File: src/rtl/analog_readout_pkg.sv
// Shared types and pin map for the analog status readout path.
//   tx_state_e : host transmit handshake states
//   GPI_* / GPO_* : bit positions on the pmod GPIO bus
//   OE_MASK    : constant output-enable pattern (1 = pin is an input)
package analog_readout_pkg;

  typedef enum logic [2:0] {
    IDLE,
    LO_SET,
    LO_ACK,
    HI_WAIT,
    HI_SET,
    HI_ACK
  } tx_state_e;

  localparam int GPI_REQ   = 0;
  localparam int GPI_CLR   = 1;
  localparam int GPO_ACK   = 8;
  localparam int GPO_EMPTY = 9;
  localparam int GPO_OVF   = 10;

  localparam logic [15:0] OE_MASK = 16'hF800;

endpackage

File: src/rtl/analog_readout_fifo.sv
// Synchronous FIFO, DEPTH x WIDTH, for the captured status words.
// Ports:
//   clk_in, reset_int : clock, async active-high reset
//   push, wdata       : write request and data (ignored when full unless popping)
//   pop               : read request (ignored when empty)
//   rdata             : head entry, valid whenever !empty
//   full, empty       : combinational flags from the pointer compare
module analog_readout_fifo #(
  parameter int DEPTH = 4,
  parameter int WIDTH = 16
) (
  input  logic             clk_in,
  input  logic             reset_int,
  input  logic             push,
  input  logic [WIDTH-1:0] wdata,
  input  logic             pop,
  output logic [WIDTH-1:0] rdata,
  output logic             full,
  output logic             empty
);

  localparam int AW = $clog2(DEPTH);

  // Pointers carry one extra wrap bit so full and empty are distinguishable.
  logic [AW:0]      wptr;
  logic [AW:0]      rptr;
  logic [WIDTH-1:0] mem [DEPTH];
  logic             push_ok;
  logic             pop_ok;

  assign empty   = (wptr == rptr);
  assign full    = (wptr[AW] != rptr[AW]) && (wptr[AW-1:0] == rptr[AW-1:0]);
  // A pop frees the head slot on the same edge, so a push into a full FIFO is fine then.
  assign push_ok = push && (!full || pop);
  assign pop_ok  = pop && !empty;
  assign rdata   = mem[rptr[AW-1:0]];

  always_ff @(posedge clk_in) begin
    if (push_ok) mem[wptr[AW-1:0]] <= wdata;
  end

  always_ff @(posedge clk_in or posedge reset_int) begin
    if (reset_int) begin
      wptr <= '0;
      rptr <= '0;
    end else begin
      if (push_ok) wptr <= wptr + 1'b1;
      if (pop_ok)  rptr <= rptr + 1'b1;
    end
  end

endmodule

File: src/rtl/analog_status_readout.sv
// Return path from the analog block to the pmod pins: synchronise and
// de-glitch the 16-bit status word, queue each new stable value, and ship
// each entry to the host as two bytes over a 4-phase req/ack handshake.
// Ports:
//   clk_in        : subsystem clock
//   reset_int     : async active-high reset
//   analog_status : asynchronous status word from the analog block
//   pmod_gpi      : [0] host req, [1] host clear-overflow, rest unused
//   pmod_gpo      : [7:0] data byte, [8] ack, [9] empty, [10] ovf, [15:11] 0
//   pmod_gpio_oe  : constant output-enable mask
//
// state   | meaning
// IDLE    | waiting for host req with a non-empty queue
// LO_SET  | low byte on the pins, one cycle of setup before ack
// LO_ACK  | ack high for low byte, waiting for req to drop
// HI_WAIT | low byte done, waiting for req for the high byte
// HI_SET  | high byte on the pins, setup cycle
// HI_ACK  | ack high for high byte, waiting for req to drop, then pop
module analog_status_readout
  import analog_readout_pkg::*;
#(
  parameter int FIFO_DEPTH  = 4,
  parameter int STABLE_CYC  = 4,
  parameter int SYNC_STAGES = 2
) (
  input  logic        clk_in,
  input  logic        reset_int,
  input  logic [15:0] analog_status,
  input  logic [15:0] pmod_gpi,
  output logic [15:0] pmod_gpo,
  output logic [15:0] pmod_gpio_oe
);

  localparam int CW = $clog2(STABLE_CYC + 1);
  localparam logic [CW-1:0] STABLE_MAX = CW'(STABLE_CYC);

  logic [15:0]            status_sync [SYNC_STAGES];
  logic [SYNC_STAGES-1:0] req_sync;
  logic [SYNC_STAGES-1:0] clr_sync;
  logic                   clr_d;
  logic [15:0]            sync_q;
  logic                   req_s;
  logic                   clr_s;

  logic [15:0]   candidate;
  logic [15:0]   cand_nxt;
  logic [15:0]   last_pushed;
  logic [CW-1:0] cnt;
  logic [CW-1:0] cnt_nxt;
  logic          changed;
  logic          stable_evt;
  logic          push;
  logic          pop;
  logic          drop;

  logic [15:0] head;
  logic        fifo_full;
  logic        fifo_empty;

  tx_state_e   state;
  logic [7:0]  data_r;
  logic        ack_r;
  logic        empty_r;
  logic        ovf_r;

  logic        unused_gpi;
  assign unused_gpi = ^pmod_gpi[15:2];

  assign sync_q = status_sync[SYNC_STAGES-1];
  assign req_s  = req_sync[SYNC_STAGES-1];
  assign clr_s  = clr_sync[SYNC_STAGES-1];

  always_comb begin
    changed  = (sync_q != candidate);
    cand_nxt = changed ? sync_q : candidate;
    if (changed)                 cnt_nxt = CW'(1);
    else if (cnt == STABLE_MAX)  cnt_nxt = cnt;
    else                         cnt_nxt = cnt + 1'b1;
    // Fires once per stable run, including a reload when STABLE_CYC is 1.
    stable_evt = (cnt_nxt == STABLE_MAX) && (changed || (cnt != STABLE_MAX));
    push       = stable_evt && (cand_nxt != last_pushed);
  end

  assign pop  = (state == HI_ACK) && !req_s;
  assign drop = push && fifo_full && !pop;

  always_ff @(posedge clk_in or posedge reset_int) begin
    if (reset_int) begin
      for (int i = 0; i < SYNC_STAGES; i++) status_sync[i] <= '0;
      req_sync    <= '0;
      clr_sync    <= '0;
      clr_d       <= 1'b0;
      candidate   <= '0;
      cnt         <= '0;
      last_pushed <= '0;
      ovf_r       <= 1'b0;
      empty_r     <= 1'b1;
    end else begin
      status_sync[0] <= analog_status;
      for (int i = 1; i < SYNC_STAGES; i++) status_sync[i] <= status_sync[i-1];
      req_sync  <= {req_sync[SYNC_STAGES-2:0], pmod_gpi[GPI_REQ]};
      clr_sync  <= {clr_sync[SYNC_STAGES-2:0], pmod_gpi[GPI_CLR]};
      clr_d     <= clr_s;
      candidate <= cand_nxt;
      cnt       <= cnt_nxt;
      // last_pushed tracks accepted values even when the FIFO drops them.
      if (push) last_pushed <= cand_nxt;
      if (drop)                 ovf_r <= 1'b1;
      else if (clr_s && !clr_d) ovf_r <= 1'b0;
      empty_r <= fifo_empty;
    end
  end

  analog_readout_fifo #(
    .DEPTH (FIFO_DEPTH),
    .WIDTH (16)
  ) u_fifo (
    .clk_in    (clk_in),
    .reset_int (reset_int),
    .push      (push),
    .wdata     (cand_nxt),
    .pop       (pop),
    .rdata     (head),
    .full      (fifo_full),
    .empty     (fifo_empty)
  );

  always_ff @(posedge clk_in or posedge reset_int) begin
    if (reset_int) begin
      state  <= IDLE;
      data_r <= '0;
      ack_r  <= 1'b0;
    end else begin
      case (state)
        IDLE: begin
          if (req_s && !fifo_empty) begin
            data_r <= head[7:0];
            state  <= LO_SET;
          end
        end
        LO_SET: begin
          ack_r <= 1'b1;
          state <= LO_ACK;
        end
        LO_ACK: begin
          if (!req_s) begin
            ack_r <= 1'b0;
            state <= HI_WAIT;
          end
        end
        HI_WAIT: begin
          if (req_s) begin
            data_r <= head[15:8];
            state  <= HI_SET;
          end
        end
        HI_SET: begin
          ack_r <= 1'b1;
          state <= HI_ACK;
        end
        HI_ACK: begin
          if (!req_s) begin
            ack_r <= 1'b0;
            state <= IDLE;
          end
        end
        default: state <= IDLE;
      endcase
    end
  end

  assign pmod_gpo     = {5'b0, ovf_r, empty_r, ack_r, data_r};
  assign pmod_gpio_oe = OE_MASK;

endmodule

File: config.mk
export PLATFORM = asap7
export DESIGN_NAME = analog_status_readout
export DESIGN_NICKNAME = d
export VERILOG_FILES = /design/src/rtl/analog_readout_pkg.sv /design/src/rtl/analog_readout_fifo.sv /design/src/rtl/analog_status_readout.sv
export SDC_FILE = /design/constraint.sdc
export NUM_CORES = 1
export LEC_CHECK = 0
export BUFFER_PORTS_ARGS = -buffer_cell BUFx2_ASAP7_75t_R
export CAP_MARGIN = 20
export CORE_AREA = 1 1 13.6 15
export CORNER = TC
export DETAILED_ROUTE_END_ITERATION = 12
export DIE_AREA = 0 0 14.6 16
export GPL_ROUTABILITY_DRIVEN = 1
export HOLD_SLACK_MARGIN = 8.0
export PLACE_DENSITY = 0.81
export SYNTH_ARGS = -nofsm -noshare
export SYNTH_HDL_FRONTEND = slang
export SYNTH_SLANG_ARGS = --single-unit
File: constraint.sdc
# times in ps, capacitances in fF
create_clock -name clk_in -period 935 [get_ports clk_in]
set_clock_uncertainty 15 [all_clocks]
set_input_delay 46.75 -clock clk_in [delete_from_list [all_inputs] [get_ports clk_in]]
set_output_delay 46.75 -clock clk_in [all_outputs]
set_load 1 [all_outputs]
# --- Yosys cells after proc, flatten, opt, wreduce, memory -nomap -nowiden ---
# Memory sizes are Yosys's and may differ from the RTL's.
# Cells that the tools add are included.
totals:
  register_bits: 92
  mem_bits_rw: 64
  wordCells: 80
  mem_count: 1
memory_table:
  columns: ["memory", "depth", "word_bits", "read_ports", "rd_clocked_by_memory_dff", "write_ports", "line_no", "source"]
  rows:
  - ["u_fifo.mem", 4, 16, 1, 0, 1, "analog_readout_fifo.sv:27", "logic [WIDTH-1:0] mem [DEPTH];"]
op_classes:
  addsub: 3
  eq_ne: 18
  mux: 17
  reduce_logical: 26
op_table:
  columns: ["op", "n"]
  rows:
  - ["$ne A16 B16 Y1", 2]
  - ["$mux W3", 6]
  - ["$pmux W3 S6", 1]
  - ["$mux W16", 1]
  - ["$mux W8", 2]
  - ["$pmux W8 S2", 1]
  - ["$eq A3 B3 Y1 const B", 4]
  - ["$logic_and A1 B1 Y1", 10]
  - ["$ne A2 B2 Y1 const B", 5]
  - ["$add A3 B1 Y3 const B", 3]
  - ["$eq A3 B2 Y1 const B", 2]
  - ["$reduce_bool A2 Y1", 3]
  - ["$logic_not A1 Y1", 5]
  - ["$mux W1", 5]
  - ["$reduce_and A4 Y1", 1]
  - ["$reduce_or A2 Y1", 2]
  - ["$eq A3 B1 Y1 const B", 1]
  - ["$eq A3 B3 Y1", 1]
  - ["$logic_not A3 Y1", 1]
  - ["$ne A3 B3 Y1 const B", 1]
  - ["$reduce_and A3 Y1", 1]
  - ["$eq A2 B2 Y1", 1]
  - ["$logic_or A1 B1 Y1", 2]
  - ["$pmux W1 S2", 1]
  - ["other kinds (2)", 2]

# --- Longest topological paths before layout ---
# Gate-level depths: netlist of run 1.
logic_depth:
  ltp_word: 9
  depth_mapped: 9
  mapped_depth_nobuf: 6

# --- Cells and area by module ---
# From an unflattened synthesis of run 1, not the netlist that was laid out.
hier_totals:
  cells_unflattened: 696
  hier_area_um2: 104.145
by_module_without_submodules:
  columns: ["module", "instances", "cells_each", "area_each_um2"]
  rows:
  - ["analog_status_readout", 1, 317, 54.296]
  - ["analog_readout_fifo", 1, 379, 49.849]

# --- Least setup slack after synthesis of run 1 ---
# Ideal clock, no wire load.
synth_timing:
  path_kind: "flip-flop to flip-flop"
  startpoint: "register status_sync (netlist bit sync_q[15])"
  endpoint: "register last_pushed[14]"
  arrival_ps: 311.9
  required_time_ps: 895.4
  path_slack_ps: 583.5
  stages_incl_launch_ff: 10
  n_path_buf: 3
  cell_sequence: "DFFASRHQNx1 XOR2x2 OR4x1 OR5x1 OA211x2 BUFx6f BUFx12f BUFx6f AND3x1 AOI21x1"
synth_between:
  elab_chain_len: 5
  elab_cells_between_ends: 8
synth_rtl:
  columns: ["item", "line_no", "source"]
  rows:
  - ["start, declared", "analog_status_readout.sv:37", "logic [15:0] status_sync [SYNC_STAGES];"]
  - ["branches (longest 5 deep; another with $ne A16 B16 Y1)", null, null]
  - ["end signal, assigned", "analog_status_readout.sv:107", "if (push) last_pushed <= cand_nxt;"]
  - ["end, declared", "analog_status_readout.sv:47", "logic [15:0] last_pushed;"]
# Several ways; the timed one is not identified.
# A chain may end at the register's enable or synchronous reset.

# --- Worst setup path in the final report of run 1 ---
layout_timing:
  startpoint: "register status_sync (netlist bit sync_q[15])"
  endpoint: "register u_fifo.wptr[2]"
layout_between:
  elab_chain_len: 6
  elab_cells_between_ends: 9
layout_rtl:
  columns: ["item", "line_no", "source"]
  rows:
  - ["branches (longest 4 deep; another with $ne A16 B16 Y1)", null, null]
  - ["$logic_and A1 B1 Y1 (*)", "analog_status_readout.sv:81", "push = stable_evt && (cand_nxt != last_pushed);"]
  - ["$logic_and A1 B1 Y1 (*)", "analog_readout_fifo.sv:34", "assign push_ok = push && (!full || pop);"]
  - ["end signal, assigned", "analog_readout_fifo.sv:47", "if (push_ok) wptr <= wptr + 1'b1;"]
  - ["end, declared", "analog_readout_fifo.sv:25", "logic [AW:0] wptr;"]
# Mark *: on every way between the ends.

==> results.ini, run 1 <==
[clock_tree]
cts_sinks = 156
clk_latency_ps = 85
htree_levels = 4
cts_made_buffers = 17
cts_tree = built
root_buffer = BUFx4
cts-resized-gates = 0
clkSlewWorstSetupHoldPaths_ps = 15
clockBufferDepth = 2

[setup_path]
r2r_start = sync_q[15]
critPathTopFamily = simple AND/OR/NAND/NOR gates
reg2reg_depth = 7
path_buf_inv = 1
r2r_end = u_fifo.wptr[2]
cp_data_required_time_ps = 985
path_class = reg2reg
cpMostUsedCell = XOR2x2
rrSetupSlack_ps = 414
cp.arrival_ps = 570
max_stage_delay_ps = 85
start_kind = flop
cp-end-kind = flop
path_cells = XOR2x2, OR4x1, OR5x1, OA211x2, BUFx3, NAND2x2, XOR2x2
cp_max_fo = 68
slowest_stage = DFFASRHQNx1

[timing]
final-setup-viol-count = 0
worstMarginPinSlew_ps = 235
report.final.slew_viol_count = 0
setup_tns_ps = 0
hold_viol = 0
rsz0062_at_grt = no
finalCriticalPeriod_ps = 521
whs_ps = 15.6
post-route-period-util_pct = 55.7
max-slew-margin-rel_pct = 26.7
fmax_mhz = 1920

[yosys]
yosysSeqAreaShare_pct = 52.4
syn-cell-area_um2 = 102
synth_flop_cell = DFFASRHQNx1
synth_comb_area_leader = compound AO/OA/AOI/OAI gates
synthTopCellsByCount = DFFASRHQNx1, INVx1, AOI21x1, DFFHQNx1, AND3x1
synth_seq_cells = 156
yosysWarnings = 1
syn_area_per_cell_um2 = 0.155
netlist_instances = 661
synthTopCellsByArea = DFFASRHQNx1, DFFHQNx1, AOI21x1, AND3x1, OA211x2
synth-simple-area-share_pct = 13.2
synth-compound-area-share_pct = 18.6
synthAdderAreaFrac_pct = 0
async_flop_share_pct = 59.0
yosys.area.top_type_share_pct = 34.1
synth_top_area_cell = DFFASRHQNx1
yosysMostFrequentCell = DFFASRHQNx1
yosys.area_share.xor_xnor_pct = 6.43
synth.distinct_cells = 31

[pwr]
p_per_area_nw_per_um2 = 3170
leakage_nw = 95.0
vdd_ir_drop_max_uv = 1220

[outcome]
outcome = finished, final reports clean

[detailed_routing]
wl_per_cell_um = 1.87
ant_nets = 0
viasPerCell = 6.57
dr.pass1.iters = 4
drc = 0
routed-via-count = 6256
totalWireLength_um = 1780
dr.first_iter.drc_count = 175

[die]
dieWidth_um = 14.6
rows = 51
die_h_um = 16
start_util_pct = 59.3
coreArea_um2 = 173
fp.dieArea_um2 = 234
pin_count = 66

[min_path]
holdPathEnd = status_sync[17]
hold_class = in2reg
holdCritStartpoint = analog_status[1]
min_delay_path_depth = 5

[placement]
port_buffers = 30
dpl.hpwl_um = 1150
globalplace.congestion = 0.547
dpl.cell_count = 846

[global_route]
grt_overflow = 0
grt_pass1_wl_um = 2850
grt_pass1_vias = 5955
grt_max_degree = 69
grt_usage_pct = 9.56

[finish]
syn2layout_area_growth_pct = 15.3
final_layout_size_suffix_gt1_share_pct = 31.3
nFillCells = 819
fin_cells = 952
antenna-diode-count = 0
nets = 872

[flow_run]
maxCapViolations = 0

through the flow:
step / utilization, % / total power [W] / worst slack, ps / instance area (µm²)
finish: 68.3 / 0.000374 / 414 / 118
floorplan: - / 0.000185 / 522 / 107
global placement: 62.0 / 0.000186 / 427 / 107
global route: 68.3 / 0.000382 / 401 / 118
CTS: 68.3 / 0.000374 / 422 / 118
detailed placement: 62.0 / 0.000186 / 424 / 107
registers in the layout, summed over array words and instances, names as in the netlist:
name	cells
ack_r	1
candidate	16
clr_d	1
clr_sync	2
cnt	3
data_r	8
empty_r	1
last_pushed	16
ovf_r	1
req_sync	2
state	3
status_sync	16
sync_q	16
u_fifo.mem	64
u_fifo.rptr	3
u_fifo.wptr	3
routing by layer:
metal | vias to the layer above | routed length [µm] | track usage, %
M5 | 0 | 36 | 2.41
M2 | 3520 | 609 | 19.9
M4 | 46 | 142 | 3.05
M3 | 286 | 990 | 21.1
M7 | - | 0 | 0
M1 | 2404 | - | -
M6 | 0 | 0 | 0
cell families (layout without fill, tap and decap cells):
kind of cell / count (synthesis) / after routing
AOI/OAI and AO/OA: 176 / 176
DFF: 156 / 156
buffers and inverters: 151 / 229
and+or+nand+nor: 135 / 135
xor gates and xnor gates: 41 / 41
other: 2 / 113
layout make-up:
class	instances	area [µm²]	area share, %
sequential	156	53.5	45.4
multi-input combinational	352	39.0	33.1
timing repair buffer	108	7.92	6.72
clock buffer	29	5.31	4.50
tie	113	4.94	4.19
inverter	90	3.98	3.38
tap	102	2.97	2.52
clock inverter	2	0.175	0.148
power breakdown:
| group | internal, W | leakage, nW | switching [W] | total, W |
|---|---|---|---|---|
| Combinational | 0.00000937 | 58.1 | 0.00000993 | 0.0000194 |
| Sequential | 0.000165 | 28.9 | 0.00000353 | 0.000168 |
| Clock | 0.000115 | 7.93 | 0.0000707 | 0.000186 |
worst max path at each step:
stage	from	cells after the start	endpoint
after floorplan	reset_int	1	empty_r
after detailed placement	sync_q[15]	7	u_fifo.mem[3][14]
final	sync_q[15]	7	u_fifo.wptr[2]
after global routing	sync_q[15]	7	u_fifo.wptr[2]
after CTS	sync_q[15]	7	u_fifo.wptr[2]
after global placement	sync_q[15]	7	u_fifo.mem[3][14]
worst reg2reg max path: stages (launching register included):
cell	delay, ps
DFFASRHQNx1	85
XOR2x2	42
OR4x1	35
OR5x1	41
OA211x2	62
BUFx3	87
NAND2x2	92
XOR2x2	42
what timing repair did:
| action | 4_1_cts | 5_1_grt |
|---|---|---|
| endpoints found under the hold margin | 64 | 2 |
| hold buffers | 74 | 1 |
| setup buffers | 0 | 0 |
placed cells by master (no fill, tap or decap), types with 4 or more instances in the layout:
cell type,instances
AND3x1,54
AND4x1,4
AND5x2,6
AO21x1,37
AOI21x1,64
BUFx10,21
BUFx2,108
BUFx8,4
DFFASRHQNx1,92
DFFHQNx1,64
INVx1,88
NAND2x1,36
NAND2x2,5
OA211x2,35
OA21x2,34
OAI21x1,4
OR3x1,19
TIEHIx1,97
TIELOx1,16
XNOR2x2,22
XOR2x2,19
No activity file was read; power rests on OpenSTA's default activity.
==> run 2: changes to the inputs <==
==> constraint.sdc (replaced) <==
# times in ps, capacitances in fF
create_clock -name clk_in -period 530 [get_ports clk_in]
set_clock_uncertainty 15 [all_clocks]
set_input_delay 26.5 -clock clk_in [delete_from_list [all_inputs] [get_ports clk_in]]
set_output_delay 26.5 -clock clk_in [all_outputs]
set_load 1 [all_outputs]
==> run 2 against run 1 <==
Net effect: core utilization is 2.8 points higher; sequential share of layout area is 1.8 points lower; final area is 4.1% higher; clock power is 69% higher; fmax is 16% higher; setup slack worse by 330 ps; global-route usage is 0.23 points higher; register-to-register slack worse by 330 ps; die area stayed put; final cell count is 3.9% higher; clock-buffer cell count is 12 lower; critical path depth is 1 lower; critical path type unchanged.
==> results.ini, run 2 (synthesized netlist as in run 1, its figures left out) <==
[setup_path]
cp.arrival_ps = 497  ; -73 ps
path_buf_inv = 0  ; -1
critPathTopFamily = simple AND/OR/NAND/NOR gates
cp_num_cells = 6  ; -1
cp_data_required_time_ps = 580  ; -404 ps
cp_max_fo = 33  ; -51%
cp-end-kind = flop
reg2reg_depth = 6  ; -1
start_kind = flop
max_stage_delay_ps = 85  ; about the same
cpMostUsedCell = XOR2x2
slowest_stage = DFFASRHQNx1
path_class = reg2reg
path_cells = XOR2x2, OR4x1, OR5x1, OA211x2, NAND2x2, XOR2x2

[pwr]
power.internal_w = 0.000463  ; +60%
finalPower_w = 0.000650  ; +74%
p_switching_w = 0.000186  ; +120%
p_comb_share_pct = 6.2  ; +1.0 points
vdd_ir_drop_max_uv = 2430  ; +99%
clkPwrFrac_pct = 48.3  ; -1.5 points
leakage_nw = 98.2  ; +3.3%
p_per_area_nw_per_um2 = 5300  ; +67%
p_sw_share_pct = 28.7  ; +6.1 points
power_frac_seq_pct = 45.5  ; +0.4 points

[timing]
hold_viol = 0  ; unchanged
finalCriticalPeriod_ps = 447  ; -73.6 ps
whs_ps = 10.1  ; -5.49 ps
max-slew-margin-rel_pct = 32.8  ; +6.1 points
fmax_mhz = 2240  ; +16%
rsz0062_at_grt = no
setup_tns_ps = 0  ; unchanged
worstMarginPinSlew_ps = 215  ; -19.5 ps
post-route-period-util_pct = 84.3  ; +29 points
setup_ws_ps = 83.1  ; -331 ps
final-setup-viol-count = 0  ; unchanged
report.final.slew_viol_count = 0  ; unchanged

[global_route]
grt_overflow = 0  ; unchanged
grt_usage_pct = 9.79  ; +0.23 points
grt_pass1_wl_um = 2930  ; +2.9%
grt_max_degree = 78  ; +13%
grt_pass1_vias = 6119  ; +2.8%

[detailed_routing]
dr.first_iter.drc_count = 155  ; -11%
routed-via-count = 6478  ; +3.5%
ant_nets = 0  ; unchanged
viasPerCell = 6.55  ; -0.33%
dr.pass1.iters = 4  ; unchanged
drc = 0  ; unchanged
wl_per_cell_um = 1.87  ; about the same
totalWireLength_um = 1850  ; +3.8%

[clock_tree]
postCtsSetupRepairBufs = 0  ; unchanged
cts_tree = built
cts_made_buffers = 17  ; unchanged
htree_levels = 4  ; unchanged
cts_sinks = 156  ; unchanged
clk_latency_ps = 87  ; +2 ps
clkSlewWorstSetupHoldPaths_ps = 18  ; +3 ps
root_buffer = BUFx4
clockBufferDepth = 2  ; unchanged

[finish]
multi_input_area_um2 = 39.0  ; unchanged
antenna-diode-count = 0  ; unchanged
register_area_um2 = 53.5  ; unchanged
syn2layout_area_growth_pct = 20.0
final_layout_size_suffix_gt1_share_pct = 34.2  ; +2.9 points
nets = 908  ; +4.1%
layout_common_cells = BUFx2, TIEHIx1, DFFASRHQNx1
final_common_cell = BUFx2
design_area_um2 = 123  ; +4.1%
nFillCells = 745  ; -9.0%
largest_reg_flops = 64  ; unchanged

[die]
start_util_pct = 59.3  ; unchanged
rows = 51  ; unchanged
fp.dieArea_um2 = 234  ; unchanged
die_h_um = 16  ; unchanged
coreArea_um2 = 173  ; unchanged
pin_count = 66  ; unchanged
dieWidth_um = 14.6  ; unchanged

[placement]
port_buffers = 30  ; unchanged
dp_slack_ps = 92.5  ; -332 ps
globalplace.congestion = 0.563  ; +2.9%
dpl_cell_area_um2 = 107  ; +0.14%
dpl.hpwl_um = 1160  ; +1.2%

[flow_run]
maxCapViolations = 0  ; unchanged

[min_path]
hold_class = in2reg
min_delay_path_depth = 6  ; +1

[outcome]
outcome = finished, final reports clean

[run 2: changes by cell type in the layout (fill, tap and decap cells not counted)]
cell and change:
INVx6 +1, CKINVDCx6p67 +5, BUFx16f +1, CKINVDCx5p33 +4, BUFx8 -4, INVx5 +3, BUFx6f +1, BUFx2 +30
BUFx10 -5, BUFx24 +1
[run 2: final cells by class]
cell class	instances	area share [%]
timing repair buffer	144	9.15
sequential	156	43.6
tie	113	4.03
clock buffer	17	2.75
inverter	90	3.24
clock inverter	15	2.96
multi-input combinational	352	31.8
tap	102	2.42
[run 2: layer usage]
| layer | up-vias | wire length [µm] | global-route usage [%] |
|---|---|---|---|
| M7 | - | 0 | 0 |
| M6 | 0 | 0 | 0 |
| M5 | 0 | 34 | 1.96 |
| M4 | 47 | 156 | 2.98 |
| M3 | 323 | 1050 | 22.1 |
| M2 | 3631 | 608 | 20.3 |
| M1 | 2477 | - | - |
[run 2: metrics by stage]
stage | std cells | util, %
finish | 989 | 71.1
global route | 989 | 71.1
CTS | 980 | 70.4
detailed placement | 847 | 62.1
global placement | 847 | 62.1
floorplan | 772 | -
[run 2: what timing repair did]
item / CTS / global route
endpoints found under the hold margin: 93 / 51
hold buffers: 101 / 7
gates resized for setup: 0 / 0
[run 2: power by group through the flow]
stage                     clock (W)  combinational, W  sequential, W
after floorplan                   0         0.0000227       0.000303
after global placement            0         0.0000240       0.000304
after detailed placement          0         0.0000243       0.000304
after CTS                  0.000314         0.0000365       0.000296
after global routing       0.000325         0.0000426       0.000296
final                      0.000314         0.0000403       0.000296
[run 2: final timing paths]
kind	slack, ps	endpoint	from
min in group asynchronous	26	last_pushed[10]	reset_int
max in group asynchronous	357	empty_r	reset_int
setup / recovery	83	u_fifo.wptr[2]	sync_q[15]
hold reg to reg	27	sync_q[0]	status_sync[16]
setup reg to reg	83	u_fifo.wptr[2]	sync_q[15]
hold / removal	10	status_sync[17]	analog_status[1]
[run 2: worst reg2reg max path, stage delays in order, from the launching register on]
cell and delay (ps):
DFFASRHQNx1 85, XOR2x2 42, OR4x1 36, OR5x1 41, OA211x2 85, NAND2x2 83
XOR2x2 38
==> run 3: changes to the inputs <==
--- a/config.mk
+++ b/config.mk
@@ -7,13 +7,13 @@
 export LEC_CHECK = 0
 export BUFFER_PORTS_ARGS = -buffer_cell BUFx2_ASAP7_75t_R
 export CAP_MARGIN = 20
-export CORE_AREA = 1 1 13.6 15
+export CORE_AREA = 1 1 14.3 15.8
 export CORNER = TC
 export DETAILED_ROUTE_END_ITERATION = 12
-export DIE_AREA = 0 0 14.6 16
+export DIE_AREA = 0 0 15.3 16.8
 export GPL_ROUTABILITY_DRIVEN = 1
 export HOLD_SLACK_MARGIN = 8.0
-export PLACE_DENSITY = 0.81
+export PLACE_DENSITY = 0.77
 export SYNTH_ARGS = -nofsm -noshare
 export SYNTH_HDL_FRONTEND = slang
 export SYNTH_SLANG_ARGS = --single-unit
==> constraint.sdc (replaced) <==
# times in ps, capacitances in fF
create_clock -name clk_in -period 410 [get_ports clk_in]
set_clock_uncertainty 15 [all_clocks]
set_input_delay 20.5 -clock clk_in [delete_from_list [all_inputs] [get_ports clk_in]]
set_output_delay 20.5 -clock clk_in [all_outputs]
set_load 1 [all_outputs]
==> run 3 against run 2 <==
Net effect: clock power is 37% higher; clock-buffer cell count is 8 higher; register-to-register slack worse by 82 ps; global-route usage is 0.58 points lower; hold slack better by 12 ps; setup slack worse by 82 ps; via count is 1.0% higher; sequential power is 29% higher; routed wire length is 0.32% lower; combinational power is 32% higher; critical path depth is 1 higher; final cell count is 3.0% higher; largest cell class unchanged; largest power group unchanged; highest routed layer unchanged.
==> results.ini, run 3 (synthesized netlist as in run 1, its figures left out) <==
[setup_path]
cp.arrival_ps = 458  ; -40 ps
slowest_stage = DFFASRHQNx1
start_kind = flop
cp_num_cells = 7  ; +1
path_cells = XOR2x2, OR4x1, OR5x1, OA211x2, BUFx10, AND3x1, AOI21x1
r2r_end = last_pushed[9]
cp_data_required_time_ps = 458  ; -122 ps
max_stage_delay_ps = 86  ; about the same
reg2reg_depth = 7  ; +1
startpoint = sync_q[13]
rrSetupSlack_ps = 0.8  ; -82 ps
cp-end-kind = flop
path_buf_inv = 1  ; +1
cp_max_fo = 65  ; +97%
path_class = reg2reg
critPathTopFamily = simple AND/OR/NAND/NOR gates
r2r_start = sync_q[13]

[min_path]
min_delay_path_depth = 7  ; +1
holdPathEnd = status_sync[26]
hold_class = in2reg
holdCritStartpoint = analog_status[10]

[placement]
dpl_cell_area_um2 = 109  ; +1.6%
port_buffers = 30  ; unchanged
globalplace.congestion = 0.538  ; -4.5%
dpl.hpwl_um = 1210  ; +3.9%

[die]
coreArea_um2 = 193  ; +12%
fp.dieArea_um2 = 257  ; +10%
start_util_pct = 53.0  ; -6.3 points
rows = 54  ; +5.9%
pin_count = 66  ; unchanged
dieWidth_um = 15.3  ; +4.8%
die_h_um = 16.8  ; +5.0%

[timing]
hold_viol = 0  ; unchanged
post-route-period-util_pct = 99.8  ; +15 points
max-slew-margin-rel_pct = 33.7  ; +0.97 points
worstMarginPinSlew_ps = 212  ; -3.10 ps
report.final.slew_viol_count = 0  ; unchanged
whs_ps = 21.8  ; +11.7 ps
final-setup-viol-count = 0  ; unchanged
fmax_mhz = 2440  ; +9.2%
finalCriticalPeriod_ps = 409  ; -37.7 ps

[clock_tree]
cts-resized-gates = 0  ; unchanged
cts_sinks = 156  ; unchanged
clockBufferDepth = 2  ; unchanged
root_buffer = BUFx4
clk_latency_ps = 85  ; -2 ps
htree_levels = 4  ; unchanged
cts_made_buffers = 17  ; unchanged
cts_tree = built
clkSlewWorstSetupHoldPaths_ps = 16  ; -2 ps

[global_route]
grt_pass1_wl_um = 3000  ; +2.2%
grt_usage_pct = 9.21  ; -0.58 points
grt_overflow = 0  ; unchanged
grt_max_degree = 67  ; -14%
grt_pass1_vias = 6267  ; +2.4%

[detailed_routing]
drc = 0  ; unchanged
wl_per_cell_um = 1.81  ; -3.3%
dr.pass1.iters = 4  ; unchanged
totalWireLength_um = 1840  ; -0.32%
dr.first_iter.drc_count = 153  ; -1.3%
ant_nets = 0  ; unchanged
viasPerCell = 6.42  ; -2.0%
routed-via-count = 6544  ; +1.0%

[outcome]
outcome = finished, final reports clean

[finish]
final_layout_size_suffix_gt1_share_pct = 35.9  ; +1.7 points
largest_reg_flops = 64  ; unchanged
final_common_cell = BUFx2
syn2layout_area_growth_pct = 20.3
nets = 932  ; +2.6%
register_area_um2 = 53.5  ; unchanged
nFillCells = 937  ; +26%
layout_common_cells = BUFx2, TIEHIx1, DFFASRHQNx1
multi_input_area_um2 = 39.0  ; unchanged
antenna-diode-count = 0  ; unchanged
design_area_um2 = 123  ; +0.27%

[pwr]
leakage_nw = 102  ; +4.1%
vdd_ir_drop_max_uv = 3170  ; +31%
p_per_area_nw_per_um2 = 7030  ; +33%

[flow_run]
maxCapViolations = 0  ; unchanged

run 3: per-layer routing:
metal	GRT usage (%)	wire [µm]
M4	2.70	153
M7	0	0
M5	2.38	38
M3	20.5	1020
M2	19.1	630
M6	0	0
run 3: power by group:
part           total (W)  internal (W)  leakage (nW)  switching, W
Clock           0.000429      0.000255          7.96      0.000175
Sequential      0.000382      0.000375          28.9    0.00000691
Combinational  0.0000531     0.0000274          65.3     0.0000256
Total           0.000865      0.000657           102      0.000207
run 3: worst max-delay path by stage:
stage / endpoint / slack (ps)
after floorplan: empty_r / 23
after global placement: last_pushed[15] / 18
after detailed placement: last_pushed[7] / 14
after CTS: last_pushed[7] / 9
after global routing: last_pushed[9] / -1
final: last_pushed[9] / 0.8
run 3: area by class of cell:
cell class / count / share of cell area (%)
sequential: 156 / 43.5
multi-input combinational: 352 / 31.7
timing repair buffer: 168 / 10.5
tie: 113 / 4.02
clock buffer: 25 / 4.01
inverter: 90 / 3.24
tap: 108 / 2.56
clock inverter: 7 / 0.474
run 3: worst register-to-register path, delay by kind of cell, from the launching register on:
family | cells | stage delay [ps]
xor gates and xnor gates | 1 | 38
AOI/OAI and AO/OA | 2 | 60
DFF | 1 | 86
buffers and inverters | 1 | 39
and+or+nand+nor | 3 | 149
run 3: stage by stage:
stage	total power, W	util, %	setup TNS (ps)	setup WS (ps)	std cells
finish	0.000865	63.8	0	0.826	1019
global route	0.000884	63.8	-1.20	-1.20	1019
CTS	0.000866	63.6	0	9.47	1016
detailed placement	0.000427	56.4	0	14.2	869
global placement	0.000426	56.4	0	18.0	869
floorplan	0.000421	-	0	23.4	772
run 3: timing repair:
item | CTS | global route
hold buffers | 115 | 0
endpoints found under the hold margin | 64 | 0
setup buffers | 0 | 3
setup endpoints to repair | 0 | 27
